File: src/rtl/coolgirl_config_regs_if.sv
// CPU bus seen by the CoolGirl configuration register bank.
// The master drives the bus; the register bank observes it as a slave.
interface coolgirl_config_regs_if;
    logic        romsel;
    logic        cpu_rw_in;
    logic [14:0] cpu_addr_in;
    logic [7:0]  cpu_data_in;

    modport master (
        output romsel,
        output cpu_rw_in,
        output cpu_addr_in,
        output cpu_data_in
    );

    modport slave (
        input romsel,
        input cpu_rw_in,
        input cpu_addr_in,
        input cpu_data_in
    );
endinterface

File: src/rtl/coolgirl_config_regs.sv
// CoolGirl configuration register bank and lock sequencer.
// The menu writes shadow registers at $5000-$5FFF (8 registers, mirrored
// every 8 bytes). An R7 write with COMMIT or LOCK copies every shadow to the
// live outputs in one edge; LOCK also freezes the block until reset.
// All state updates on the falling edge of m2.
module coolgirl_config_regs #(
    parameter logic [12:0] CPU_BASE_RESET = 13'h0000,
    parameter bit          LOCK_ON_RESET  = 1'b0
) (
    input  logic                         m2,
    input  logic                         reset,
    coolgirl_config_regs_if.slave        bus,
    output logic [12:0]                  cpu_base,
    output logic [4:0]                   cpu_mask,
    output logic [4:0]                   chr_mask,
    output logic [4:0]                   mapper,
    output logic [2:0]                   flags,
    output logic [1:0]                   mirroring,
    output logic                         sram_enabled,
    output logic [1:0]                   sram_page,
    output logic                         prg_write_enabled,
    output logic                         chr_write_enabled,
    output logic                         map_rom_on_6000,
    output logic                         commit_pulse,
    output logic                         lockout
);

    typedef enum logic {
        ST_UNLOCKED = 1'b0,
        ST_LOCKED   = 1'b1
    } state_t;

    typedef struct packed {
        logic [12:0] cpu_base;
        logic [4:0]  cpu_mask;
        logic [4:0]  chr_mask;
        logic [4:0]  mapper;
        logic [2:0]  flags;
        logic [1:0]  mirroring;
        logic        sram_enabled;
        logic [1:0]  sram_page;
        logic        prg_write_enabled;
        logic        chr_write_enabled;
        logic        map_rom_on_6000;
    } cfg_t;

    localparam cfg_t   CFG_RESET   = '{CPU_BASE_RESET, 5'd0, 5'd0, 5'd0, 3'd0,
                                       2'd0, 1'b0, 2'd0, 1'b0, 1'b0, 1'b0};
    localparam state_t STATE_RESET = LOCK_ON_RESET ? ST_LOCKED : ST_UNLOCKED;

    state_t state_q, state_d;
    cfg_t   shadow_q, shadow_d;
    cfg_t   live_q, live_d;
    logic   commit_pulse_q, commit_pulse_d;

    logic       cfg_wr_s;
    logic [2:0] reg_idx_s;
    logic       commit_s;
    logic       lock_s;

    // Address bits 11..3 only select a mirror of the 8 registers.
    logic unused_addr_s;
    assign unused_addr_s = ^bus.cpu_addr_in[11:3];

    // Decode a valid write and work out next shadow, live and pulse values.
    always_comb begin
        cfg_wr_s  = ~bus.cpu_rw_in & bus.romsel & bus.cpu_addr_in[14] &
                    ~bus.cpu_addr_in[13] & bus.cpu_addr_in[12] &
                    (state_q == ST_UNLOCKED);
        reg_idx_s = bus.cpu_addr_in[2:0];
        commit_s  = cfg_wr_s & (reg_idx_s == 3'd7) &
                    (bus.cpu_data_in[0] | bus.cpu_data_in[7]);
        lock_s    = cfg_wr_s & (reg_idx_s == 3'd7) & bus.cpu_data_in[7];
        shadow_d  = shadow_q;
        if (cfg_wr_s) begin
            case (reg_idx_s)
                3'd0: shadow_d.cpu_base[12:8] = bus.cpu_data_in[4:0];
                3'd1: shadow_d.cpu_base[7:0]  = bus.cpu_data_in[7:0];
                3'd2: shadow_d.cpu_mask       = bus.cpu_data_in[4:0];
                3'd3: shadow_d.chr_mask       = bus.cpu_data_in[4:0];
                3'd4: shadow_d.mapper         = bus.cpu_data_in[4:0];
                3'd5: begin
                    shadow_d.flags        = bus.cpu_data_in[2:0];
                    shadow_d.mirroring    = bus.cpu_data_in[4:3];
                    shadow_d.sram_enabled = bus.cpu_data_in[5];
                    shadow_d.sram_page    = bus.cpu_data_in[7:6];
                end
                3'd6: begin
                    shadow_d.prg_write_enabled = bus.cpu_data_in[0];
                    shadow_d.chr_write_enabled = bus.cpu_data_in[1];
                    shadow_d.map_rom_on_6000   = bus.cpu_data_in[2];
                end
                default: shadow_d = shadow_q;
            endcase
        end else begin
            shadow_d = shadow_q;
        end
        if (commit_s) begin
            live_d = shadow_q;
        end else begin
            live_d = live_q;
        end
        commit_pulse_d = commit_s;
    end

    // Lock state: only a LOCK write leaves UNLOCKED, only reset leaves LOCKED.
    always_comb begin
        case (state_q)
            ST_UNLOCKED: state_d = lock_s ? ST_LOCKED : ST_UNLOCKED;
            ST_LOCKED:   state_d = ST_LOCKED;
            default:     state_d = ST_LOCKED;
        endcase
    end

    // State registers, updated on the falling edge of m2.
    always_ff @(negedge m2 or posedge reset) begin
        if (reset) begin
            state_q        <= STATE_RESET;
            shadow_q       <= CFG_RESET;
            live_q         <= CFG_RESET;
            commit_pulse_q <= 1'b0;
        end else begin
            state_q        <= state_d;
            shadow_q       <= shadow_d;
            live_q         <= live_d;
            commit_pulse_q <= commit_pulse_d;
        end
    end

    assign cpu_base          = live_q.cpu_base;
    assign cpu_mask          = live_q.cpu_mask;
    assign chr_mask          = live_q.chr_mask;
    assign mapper            = live_q.mapper;
    assign flags             = live_q.flags;
    assign mirroring         = live_q.mirroring;
    assign sram_enabled      = live_q.sram_enabled;
    assign sram_page         = live_q.sram_page;
    assign prg_write_enabled = live_q.prg_write_enabled;
    assign chr_write_enabled = live_q.chr_write_enabled;
    assign map_rom_on_6000   = live_q.map_rom_on_6000;
    assign commit_pulse      = commit_pulse_q;
    assign lockout           = (state_q == ST_LOCKED);

endmodule

File: src/flat_wrapper.sv
// flat-port wrapper written by rule: the top's interface ports become plain ports
module coolgirl_config_regs_flat 
#(
    parameter logic [12:0] CPU_BASE_RESET = 13'h0000,
    parameter bit          LOCK_ON_RESET  = 1'b0
)
  (m2, reset, cpu_base, cpu_mask, chr_mask, mapper, flags, mirroring, sram_enabled, sram_page, prg_write_enabled, chr_write_enabled, map_rom_on_6000, commit_pulse, lockout, bus_romsel, bus_cpu_rw_in, bus_cpu_addr_in, bus_cpu_data_in);
  coolgirl_config_regs_if bus_i ();
  input  logic m2;
  input  logic reset;
  output logic [12:0] cpu_base;
  output logic [4:0] cpu_mask;
  output logic [4:0] chr_mask;
  output logic [4:0] mapper;
  output logic [2:0] flags;
  output logic [1:0] mirroring;
  output logic sram_enabled;
  output logic [1:0] sram_page;
  output logic prg_write_enabled;
  output logic chr_write_enabled;
  output logic map_rom_on_6000;
  output logic commit_pulse;
  output logic lockout;
  input wire logic [$bits(bus_i.romsel)-1:0] bus_romsel;
  input wire logic [$bits(bus_i.cpu_rw_in)-1:0] bus_cpu_rw_in;
  input wire logic [$bits(bus_i.cpu_addr_in)-1:0] bus_cpu_addr_in;
  input wire logic [$bits(bus_i.cpu_data_in)-1:0] bus_cpu_data_in;
  assign bus_i.romsel = bus_romsel;
  assign bus_i.cpu_rw_in = bus_cpu_rw_in;
  assign bus_i.cpu_addr_in = bus_cpu_addr_in;
  assign bus_i.cpu_data_in = bus_cpu_data_in;
  coolgirl_config_regs #(.CPU_BASE_RESET(CPU_BASE_RESET), .LOCK_ON_RESET(LOCK_ON_RESET)) u_core (.m2(m2), .reset(reset), .bus(bus_i), .cpu_base(cpu_base), .cpu_mask(cpu_mask), .chr_mask(chr_mask), .mapper(mapper), .flags(flags), .mirroring(mirroring), .sram_enabled(sram_enabled), .sram_page(sram_page), .prg_write_enabled(prg_write_enabled), .chr_write_enabled(chr_write_enabled), .map_rom_on_6000(map_rom_on_6000), .commit_pulse(commit_pulse), .lockout(lockout));
endmodule
File: config.mk
export PLATFORM = ihp-sg13g2
export DESIGN_NAME = coolgirl_config_regs_flat
export DESIGN_NICKNAME = d
export VERILOG_FILES = /design/src/rtl/coolgirl_config_regs_if.sv /design/src/rtl/coolgirl_config_regs.sv /design/src/flat_wrapper.sv
export SDC_FILE = /design/constraint.sdc
export NUM_CORES = 1
export LEC_CHECK = 0
export BUFFER_PORTS_ARGS = -buffer_cell sg13g2_buf_2
export CORE_AREA = 20 20 125 128
export DETAILED_ROUTE_END_ITERATION = 8
export DIE_AREA = 0 0 145 148
export GPL_TIMING_DRIVEN = 0
export PLACE_DENSITY = 0.92
export SETUP_SLACK_MARGIN = 0.5
export SYNTH_ARGS = -nofsm -noshare
export SYNTH_HDL_FRONTEND = slang
export SYNTH_SLANG_ARGS = --single-unit
File: constraint.sdc
create_clock -name m2 -period 2.3 [get_ports m2]
set_clock_uncertainty 0.1 [all_clocks]
set_input_delay 0 -clock m2 [delete_from_list [all_inputs] [get_ports m2]]
set_output_delay 0 -clock m2 [all_outputs]
set_load 0.05 [all_outputs]
==> results of run 1 <==
==> worst paths after layout <==
kind                                              endpoint                       startpoint  cells past startpoint
setup / recovery            u_core.shadow_q[8]$_DFFE_NP0P_                    bus_cpu_rw_in                      8
hold / removal                u_core.mapper[0]$_DFFE_NP0P_  u_core.shadow_q[11]$_DFFE_NP0P_                      1
setup reg to reg            u_core.shadow_q[8]$_DFFE_NP0P_         u_core.lockout$_DFF_NP0_                      8
hold reg to reg               u_core.mapper[0]$_DFFE_NP0P_  u_core.shadow_q[11]$_DFFE_NP0P_                      1
max in group asynchronous  u_core.shadow_q[23]$_DFFE_NP0P_                            reset                      6
min in group asynchronous   u_core.cpu_base[8]$_DFFE_NP0P_                            reset                      3
==> state kept, by name (all words and copies together), names as in the netlist <==
register                  cells
u_core.prg_write_enabled      1
u_core.lockout                1
u_core.mirroring              2
u_core.map_rom_on_6000        1
u_core.shadow_q              39
u_core.cpu_mask               5
u_core.flags                  3
u_core.sram_page              2
u_core.chr_mask               5
u_core.commit_pulse           1
u_core.sram_enabled           1
u_core.mapper                 5
u_core.chr_write_enabled      1
u_core.cpu_base              13
==> through the flow <==
step / instances / total power, uW / worst slack [ns] / TNS, ns / util
finish: 416 / 3140 / 0.291 / 0 / 0.812
global route: 416 / 3270 / 0.289 / 0 / 0.812
CTS: 399 / 3130 / 0.287 / 0 / 0.782
detailed placement: 266 / 2090 / -0.243 / -9.13 / 0.606
global placement: 249 / 2090 / -0.125 / -1.12 / 0.594
floorplan: 191 / 2070 / 0.119 / 0 / -
==> cells by family after synthesis <==
| family | Yosys count | synth area share |
|---|---|---|
| AOI/OAI and AO/OA | 2 | 0.00313 |
| DFF | 80 | 0.676 |
| muxes | 78 | 0.244 |
| and+or+nand+nor | 16 | 0.0297 |
| buffers and inverters | 15 | 0.0469 |
==> layout make-up <==
type,instances,area [um2],area share
buffer,8,267,0.0307
clock buffer,17,392,0.0452
clock inverter,80,435,0.0502
inverter,6,39.9,0.00460
multi-input combinational,96,1630,0.188
sequential,80,3990,0.460
timing repair buffer,129,1920,0.221
==> layout by cell type (no fill, tap or decap), drive strengths merged <==
| cell | count |
|---|---|
| and2 | 1 |
| or2 | 1 |
| nand2b | 3 |
| inv | 86 |
| or4 | 1 |
| o21ai | 2 |
| nor4 | 1 |
| nand2 | 3 |
| nor3 | 2 |
| mux2 | 78 |
| nor2 | 1 |
| nor2b | 1 |
| dfrbpq | 80 |
| buf | 154 |
| nand3 | 2 |
==> repair_timing <==
action,in CTS,in global routing
endpoints found under the hold margin,0,0
pin swaps,4,4
gates resized for setup,147,17
setup buffers,37,17
setup endpoints to repair,158,148
hold buffers,0,0
cloned,0,0
==> power groups by stage <==
stage | registers [uW] | logic, uW | clock network (uW)
CTS | 1890 | 49.9 | 1190
finish | 1890 | 55.6 | 1200
global placement | 1900 | 38.6 | 150
floorplan | 1900 | 17.6 | 150
detailed placement | 1900 | 45.8 | 150
global route | 1880 | 60.0 | 1330
==> routing by layer <==
metal   track usage  vias up  routed length, um
Metal4            0        3                217
Metal1            -     1192                  -
Metal2        0.221     1022               7250
Metal5            0        -                  7
Metal3        0.108       46               4600
==> critical path, stage by stage <==
cell	delay [ns]
sg13g2_buf_8	0.06
sg13g2_nand2b_2	0.09
sg13g2_or4_1	0.22
sg13g2_buf_8	0.09
sg13g2_buf_1	0.10
sg13g2_nor3_2	0.12
sg13g2_buf_8	0.12
sg13g2_mux2_1	0.16
==> results.md, run 1 <==
Run status:
- The flow ran to the end, but the final reports show violations.
- The final reports fail on fanout limit.

Worst hold path:
- The worst min-delay path category is reg2reg.

Setup path:
- The worst setup path is of the in2reg kind.
- The critical path data required time is 1.26 ns.
- For flop-to-flop paths, the worst setup slack is 0.87 ns.
- STA classifies the critical path endpoint as a flop.
- The critical-path maximum fanout is 8.
- The worst endpoint data arrival time is 0.96 ns.
- The type of origin of the critical path is an input port.

GRT:
- The remaining global-route overflow is 0.
- The via count of the first global-routing pass came to 2351.
- The first global-routing pass estimated 17700 um of wire.
- The all-layer global routing usage is 0.0785.
- The number of antenna violations at the first check in global routing is 0.
- Entering global routing, the biggest net connects 17 pins.

Synthesis:
- The main flop type after synthesis is sg13g2_dfrbpq_1.
- Synthesis produced a netlist with a net count of 218.
- The commonest cells after synthesis are sg13g2_dfrbpq_1, sg13g2_mux2_1, sg13g2_inv_1.
- In the synthesized netlist, the number of instances is 191.
- The synthesized area is 5800 um2.
- The largest total area in the synthesized netlist belongs to sg13g2_dfrbpq_1.
- The number of distinct library cells after synthesis is 20.
- Among all cell types in the netlist, the one instantiated most often is sg13g2_dfrbpq_1.
- The Yosys warning count is 1.
- The mean instance size in the synthesized netlist is 30.4 um2.
- In the post-synthesis netlist, the biggest area contributors are sg13g2_dfrbpq_1, sg13g2_mux2_1, sg13g2_buf_16.
- The share of Yosys cell area claimed by the top area cell type is 0.676.
- The share of the yosys chip area belonging to registers is 0.676.
- After synthesis the netlist holds a flip-flop and latch count of 80.

Timing:
- The total setup violations reported at the end of the flow is 0.
- The count of pins over their slew limit is 0.
- The total count of hold-check failures in the final report was 0.
- The worst hold margin is 0.207 ns.
- Headroom to the max-slew limit came out at 0.919.
- Setup repair after global routing could not meet its margin everywhere.
- At the pin with the least slew margin, the transition time is 0.203 ns.
- The number of max-fanout violations in the final report is 1.

Drt:
- The starting DRC count in detailed routing is 174.
- The final routed DRC violation total is 0.
- The detailed-route via count is 2263.
- In this run the remaining antenna-violating nets after routing total 0.
- The detailed-routing iteration count for the pre-antenna-repair pass is 4.
- The average wire length per cell after detail routing is 29.0 um.
- The post-detailed-route via-to-cell ratio is 5.44.
- Summed over all layers, the routed wires come to 12100 um.

CTS:
- The cell sitting at the root of the clock tree is a sg13g2_buf_4.
- TritonCTS built the clock tree.
- The maximum clock insertion buffer count is 2.
- The number of sinks on the clock net is 80.
- The count of H-tree levels built during CTS is 4.
- Counting the buffers created by CTS gives 17.
- After clock tree synthesis, the clock-pin slew on the worst setup and hold paths is 0.04 ns.
- At the later pin of the worst-skew pair, clock insertion delay measures 0.33 ns.

Die:
- The starting density of the core is 0.543.
- The initialized floorplan defines 27 standard-cell rows.
- The total die area is 21500 um2.
- Pin placement for this block handled 68 I/O pins.
- For this floorplan the total number of well-tap instances is 0.
- The floorplan step defined a core boundary enclosing 10700 um2.
- The vertical die dimension is 148 um.
- The chip width is 145 um.

Power:
- The switching part of the total is 0.191.
- The share of total power dissipated in the clock network is 0.382.
- IR analysis of the VDD net gives a maximum drop of 3.12 mV.
- The proportion of power drawn by combinational gates is 0.018.
- The total internal power is 2540 uW.
- The switching power total is 598 uW.
- The part of the total power dissipated in sequential elements is 0.601.
- The reported leakage power is 0.227 uW.
- In this run the power density over the cells is 362 nW/um2.

Finish:
- The proportion of layout cells with a drive suffix above 1 is 0.361.
- After routing the design area is 8670 um2.
- The layout filler cell count is 338.
- In the final design database the tool counted 445 nets.
- From synthesis to final layout, the design area changed by 49.6%.
- The number of antenna diodes in the final layout is 0.

Run:
- Max-cap violations in this run came to 0.

Placed design:
- The final RePlAce weighted congestion is 0.525.
- The HPWL after detailed placement is 7140 um.
- The number of I/O port buffers is 58.
- Once placement finished, the instance area stood at 6470 um2.
(Power assumes the default switching activity.)
==> run 2: changes to the inputs <==
PLACE_DENSITY = 0.8   (was 0.92)
==> results.md, run 2 (synthesis gave the netlist of run 1 again) <==
Timing:
- The relative slew slack is 0.912 (-0.00715).
- The count of pins over their slew limit is 0 (unchanged).
- The total setup violations reported at the end of the flow is 0 (unchanged).
- The number of max-fanout violations in the final report was 1 (unchanged).
- The total count of hold-check failures in the final report is 0 (unchanged).
- The slew of the pin with the lowest slew margin is 0.221 ns (+0.0179 ns).
- Setup repair after global routing could not meet its margin everywhere.

Power:
- The total power per unit cell area came to 363 nW/um2 (+0.23%).
- The reported leakage power is 0.227 uW (+0.11%).
- The total internal power is 2540 uW (about the same).
- The proportion of power drawn by combinational gates is 0.018 (about the same).
- The worst ir drop on vdd is 4.69 mV (+50%).
- The part of the total power dissipated in sequential elements was 0.600 (about the same).
- The switching part of the total came to 0.192 (+0.00177).
- The clock share of power is 0.383 (about the same).
- The switching power total was 605 uW (+1.1%).

GRT:
- The largest net degree at the start of global routing was 17 (unchanged).
- The all-layer global routing usage is 0.0786 (+0.000140).
- The global-route wire length before repair is 18000 um (+1.9%).
- The number of antenna violations at the first check in global routing is 0 (unchanged).
- The remaining global-route overflow is 0 (unchanged).
- The via count of the first global-routing pass was 2347 (-0.17%).

Setup path:
- On the critical path the largest part of the delay comes from simple AND/OR/NAND/NOR gates.
- The critical-path maximum fanout is 8 (unchanged).
- For this design, the slowest cell found on the critical path is sg13g2_or4_1.
- The critical path data required time is 1.25 ns (about the same).
- The critical path depth in cells is 9 (+1).
- The number of cells on the worst reg-to-reg path came to 9 (+1).
- The signal on the critical path passes through buf_8 -> nand2b_1 -> or4_1 -> buf_8 -> or2_1 -> buf_8 -> buf_16 -> buf_16 -> mux2_1.
- Counting stages on the worst path, the most repeated cell is sg13g2_buf_8.
- The delay of the slowest cell on the worst path was 0.23 ns (about the same).
- The count of buffering cells on the critical path with inverters included is 5 (+1).
- The type of origin of the critical path is an input port.
- The worst endpoint data arrival time is 0.99 ns (+0.03 ns).
- STA classifies the critical path endpoint as a flop.
- The critical path in this run is classified as in2reg.

Finish:
- The library cell used most frequently in the layout, excluding fill and tap cells, is sg13g2_inv_1.
- The final instance count without filler cells is 412 (-0.96%).
- The final net count is 441 (-0.90%).
- The design area is 8670 um2 (about the same).
- In the layout the commonest cells are sg13g2_inv_1, sg13g2_mux2_1, sg13g2_buf_8.
- The register with the highest flop count is u_core.shadow_q.
- The post-synthesis to final-layout area growth was 49.6% (about the same).
- The layout filler cell count is 344 (+1.8%).
- The proportion of layout cells with a drive suffix above 1 is 0.374 (+0.0132).
- The number of antenna diodes was 0 (unchanged).
- The flip-flop count of the largest register after layout is 39 (unchanged).

CTS:
- The cell at the root of the clock tree is sg13g2_buf_4.
- The clock latency at the later pin of the worst-skew pair is 0.32 ns (about the same).
- The count of H-tree levels built during CTS is 4 (unchanged).
- The CTS buffer count is 17 (unchanged).
- The clock slew seen by the registers of the worst setup and hold paths is 0.03 ns (about the same).
- The clock tree from TritonCTS is done.
- The number of sinks on the clock net is 80 (unchanged).
- The maximum clock insertion buffer count was 2 (unchanged).

Die:
- The area of the core was 10700 um2 (unchanged).
- The vertical die dimension is 148 um (unchanged).
- The starting density of the core is 0.543 (unchanged).
- The total die area is 21500 um2 (unchanged).
- The inserted tap cell count is 0 (unchanged).
- The floorplan row count is 27 (unchanged).
- The chip width came to 145 um (unchanged).
- The number of top-level pins came to 68 (unchanged).

Drt:
- The detailed-routing iteration count for the pre-antenna-repair pass is 4 (unchanged).
- The total length of routed Metal4 wires is 249 um (+15%).
- The final wirelength came to 11800 um (-2.3%).
- The starting DRC count in detailed routing is 115 (-34%).
- The detailed-routed wire length on Metal3 is 4740 um (+3.1%).
- The detailed-route via count is 2187 (-3.4%).
- The post-detailed-route via-to-cell ratio is 5.31 (-2.4%).
- The length of routed wiring on Metal2 is 6800 um (-6.2%).
- The remaining number of nets flagged by the antenna check after routing was 0 (unchanged).
- The average wire length per cell after detail routing was 28.6 um (-1.4%).
- The final routed DRC violation total was 0 (unchanged).

Placed design:
- The post-placement cell area was 6480 um2 (+0.11%).
- The placed wire-length estimate after detailed placement is 7020 um (-1.6%).
- The final RePlAce weighted congestion is 0.557 (+6.1%).
- The number of I/O port buffers is 58 (unchanged).
- The number of placed cells counting well taps came to 267 (+0.38%).

Run status:
- The final reports fail on fanout limit.
- The flow ran to the end, but the final reports show violations.

Run:
- The count of max-cap constraint violations was 0 (unchanged).

Worst hold path:
- The worst min-delay path category is reg2reg.
- The number of stages on the worst hold path is 1 (unchanged).
==> run 2: path summary, 6_finish.rpt <==
kind                                                  from                              end  slack [ns]
min in group asynchronous                            reset  u_core.sram_page[1]$_DFFE_NP0P_        1.22
hold / removal             u_core.shadow_q[18]$_DFFE_NP0P_   u_core.chr_mask[2]$_DFFE_NP0P_        0.21
setup / recovery                       bus_cpu_addr_in[13]   u_core.cpu_mask[0]$_DFFE_NP0P_        0.26
hold reg to reg            u_core.shadow_q[18]$_DFFE_NP0P_   u_core.chr_mask[2]$_DFFE_NP0P_        0.21
setup reg to reg                  u_core.lockout$_DFF_NP0_   u_core.cpu_mask[0]$_DFFE_NP0P_        0.82
max in group asynchronous                            reset  u_core.shadow_q[10]$_DFFE_NP0P_        0.52
==> run 2: final cells by class <==
cell class	count	area, um2	share of cell area
plain buffers	8	267	0.0308
clock buffers	17	392	0.0452
clock inverters	80	435	0.0502
inverters	6	43.5	0.00502
multi-input cells	96	1620	0.187
flip-flops and latches	80	3990	0.461
repair buffers	125	1920	0.221
==> run 2: layer usage <==
metal,track usage,part of all wire
Metal2,0.214,0.58
Metal3,0.114,0.40
Metal4,0,0.021
Metal5,0,0
==> run 2: timing repair <==
action	in CTS	in global routing
hold buffers	0	0
gates resized for setup	160	8
endpoints found under the setup margin	149	126
pin swaps	5	2
gates cloned	0	0
setup buffers	40	9
==> run 2: through the flow <==
step                      TNS, ns  hold slack [ns]  utilization  setup slack [ns]  power (uW)
final                           0            0.207        0.812             0.262        3150
after global routing            0            0.197        0.812             0.241        3270
after CTS                       0            0.211        0.801             0.315        3130
after floorplan                 0            0.199            -             0.119        2070
after detailed placement    -8.18            0.190        0.606            -0.208        2100
after global placement     -0.718            0.189        0.594           -0.0891        2090
==> run 2: power groups by stage <==
stage	sequential, uW	combinational, uW	clock [uW]
after floorplan	1900	17.6	150
after global placement	1900	39.0	150
after detailed placement	1900	46.9	150
after CTS	1890	53.9	1190
after global routing	1880	60.7	1330
final	1890	56.0	1200
==> run 3: changes to the inputs <==
PLACE_DENSITY = unset   (was 0.8)
PLACE_DENSITY_LB_ADDON = 0.05   (was unset)
SETUP_SLACK_MARGIN = 0.3   (was 0.5)
==> results.md, run 3 (synthesis gave the netlist of run 1 again) <==
GRT:
- The global-route wire length before repair is 15500 um (-14%).
- The remaining global-route overflow is 0 (unchanged).
- The number of antenna violations at the first check in global routing is 0 (unchanged).
- The all-layer global routing usage is 0.0669 (-0.0117).
- The largest net degree at the start of global routing is 17 (unchanged).
- The via count of the first global-routing pass came to 2244 (-4.4%).

Die:
- The vertical die dimension was 148 um (unchanged).
- The chip width was 145 um (unchanged).
- The inserted tap cell count is 0 (unchanged).
- The floorplan row count was 27 (unchanged).
- The number of top-level pins is 68 (unchanged).
- The area of the core is 10700 um2 (unchanged).
- The starting density of the core came to 0.543 (unchanged).
- The total die area is 21500 um2 (unchanged).

CTS:
- The number of sinks on the clock net is 80 (unchanged).
- The clock tree from TritonCTS is done.
- The CTS buffer count is 17 (unchanged).
- The maximum clock insertion buffer count came to 2 (unchanged).
- The clock latency at the later pin of the worst-skew pair came to 0.32 ns (about the same).
- The clock slew seen by the registers of the worst setup and hold paths is 0.03 ns (about the same).
- The cell at the root of the clock tree is sg13g2_buf_4.
- The count of H-tree levels built during CTS is 4 (unchanged).

Setup path:
- The kind of critical path is in2reg.
- The cell seen most often among critical-path stages is sg13g2_buf_8.
- The worst setup path is captured at a flop.
- The critical register-to-register path startpoint is u_core.lockout$_DFF_NP0_.
- The worst setup path is launched from an input port.
- The worst endpoint data arrival time came to 0.96 ns (-0.03 ns).
- The critical path data required time was 1.25 ns (about the same).
- The worst register-to-register path ends at u_core.cpu_base[7]$_DFFE_NP0P_.
- The setup slack of the most critical reg-to-reg path was 0.95 ns (+0.13 ns).
- The delay of the slowest cell on the worst path came to 0.19 ns (-0.04 ns).
- The critical-path maximum fanout was 8 (unchanged).
- The signal on the critical path passes through buf_2 -> nand2b_1 -> or4_1 -> buf_4 -> or2_1 -> buf_8 -> buf_16 -> buf_8 -> mux2_1.
- The slowest library cell on the worst path is sg13g2_or4_1.
- The number of cells on the worst reg-to-reg path came to 8 (-1).

Drt:
- The detailed-routed wire length on Metal3 is 4430 um (-6.5%).
- The length of routed wiring on Metal2 was 5440 um (-20%).
- The average wire length per cell after detail routing was 26.9 um (-6.0%).
- Routed signal wires occupy layers up through Metal4.
- The final wirelength came to 9900 um (-16%).
- The post-detailed-route via-to-cell ratio came to 5.28 (-0.48%).
- The detailed-routing iteration count for the pre-antenna-repair pass was 3 (-1).
- The remaining number of nets flagged by the antenna check after routing is 0 (unchanged).
- The total length of routed Metal4 wires is 24 um (-90%).
- The detailed-route via count is 1944 (-11%).
- The final routed DRC violation total came to 0 (unchanged).
- The starting DRC count in detailed routing came to 45 (-61%).

Timing:
- The total setup violations reported at the end of the flow is 0 (unchanged).
- The slew of the pin with the lowest slew margin is 0.292 ns (+0.0707 ns).
- The setup slack after layout is 0.285 ns (+0.0230 ns).
- The relative slew slack is 0.884 (-0.0282).
- Setup repair after global routing could not meet its margin everywhere.
- The count of pins over their slew limit is 0 (unchanged).
- The total count of hold-check failures in the final report is 0 (unchanged).
- The number of max-fanout violations in the final report is 1 (unchanged).
- The final setup TNS is 0 ns (unchanged).

Run status:
- The flow ran to the end, but the final reports show violations.
- The final reports fail on fanout limit.

Placed design:
- The worst setup slack after placement is -0.205 ns (+0.00356 ns).
- The final RePlAce weighted congestion is 0.550 (-1.3%).
- The placed wire-length estimate after detailed placement is 6800 um (-3.1%).
- The post-placement cell area was 6470 um2 (-0.11%).
- The number of I/O port buffers is 58 (unchanged).

Power:
- The reported leakage power is 0.252 uW (+11%).
- The total power per unit cell area is 420 nW/um2 (+16%).
- The worst ir drop on vdd is 2.68 mV (-43%).

Worst hold path:
- The beginning of the worst hold path is u_core.lockout$_DFF_NP0_.
- The worst hold path belongs to the class reg2reg.
- The endpoint of the worst hold path is u_core.lockout$_DFF_NP0_.
- The number of stages on the worst hold path came to 2 (+1).

Finish:
- The final net count came to 397 (-10%).
- The number of antenna diodes is 0 (unchanged).
- The flip-flop count of the largest register after layout is 39 (unchanged).
- The layout filler cell count came to 505 (+47%).
- The design area is 7400 um2 (-15%).
- The proportion of layout cells with a drive suffix above 1 is 0.258 (-0.116).
- More flip-flops sit in one register than any other, and that register is u_core.shadow_q.
- From synthesis to final layout, the design area changed by 27.7%.
- The most common cell after layout, fill and taps aside is sg13g2_inv_1.
- Leaving out fill and tap cells, the most frequent cells in the layout are sg13g2_inv_1, sg13g2_dfrbpq_1, sg13g2_mux2_1.

Run:
- The count of max-cap constraint violations was 0 (unchanged).
-- run 3: area by class of cell --
type | instances | area [um2] | share of cell area
Inverter | 6 | 38.1 | 0.00515
Clock inverter | 80 | 435 | 0.0588
Buffer | 8 | 243 | 0.0328
Sequential cell | 80 | 3920 | 0.529
Clock buffer | 17 | 392 | 0.0529
Multi-Input combinational cell | 96 | 1610 | 0.217
Timing Repair Buffer | 81 | 767 | 0.104
-- run 3: power by group --
group,internal [uW],switching (uW)
Sequential,1880,0.388
Clock,633,544
Combinational,14.3,32.7
-- run 3: through the flow --
| step | instances | hold slack [ns] | utilization | total power [uW] |
|---|---|---|---|---|
| after global placement | 249 | 0.183 | 0.593 | 2090 |
| after CTS | 368 | 0.207 | 0.693 | 3110 |
| after floorplan | 191 | 0.199 | - | 2070 |
| after global routing | 368 | 0.219 | 0.693 | 3240 |
| final | 368 | 0.211 | 0.693 | 3110 |
| after detailed placement | 267 | 0.201 | 0.606 | 2090 |
-- run 3: worst max path at each step --
stage	start	to	slack, ns	depth (start not counted)
6_report	bus_cpu_addr_in[13]	u_core.cpu_base[7]$_DFFE_NP0P_	0.28	9
5_1_grt	bus_cpu_addr_in[13]	u_core.cpu_base[7]$_DFFE_NP0P_	0.28	9
3_5_place_dp	bus_cpu_addr_in[13]	u_core.cpu_base[5]$_DFFE_NP0P_	-0.20	9
3_3_place_gp	bus_cpu_addr_in[13]	u_core.shadow_q[10]$_DFFE_NP0P_	-0.13	6
4_1_cts	bus_cpu_addr_in[13]	u_core.cpu_base[7]$_DFFE_NP0P_	0.30	9
2_1_floorplan	bus_cpu_addr_in[13]	u_core.shadow_q[10]$_DFFE_NP0P_	0.12	5
-- run 3: timing repair --
item	CTS	global route
pin swaps	1	0
resized for setup	12	1
hold buffers	0	0
setup buffers	5	0
setup endpoints to repair	40	30
-- run 3: critical path, delay by kind of cell --
kind	cells	cell delay, ns
buffers and inverters	5	0.42
muxes	1	0.14
and+or+nand+nor	3	0.41
-- run 3: per-layer routing --
| layer | track usage | vias up |
|---|---|---|
| Metal5 | 0 | - |
| Metal4 | 0 | 0 |
| Metal3 | 0.110 | 8 |
| Metal2 | 0.164 | 841 |
| Metal1 | - | 1095 |
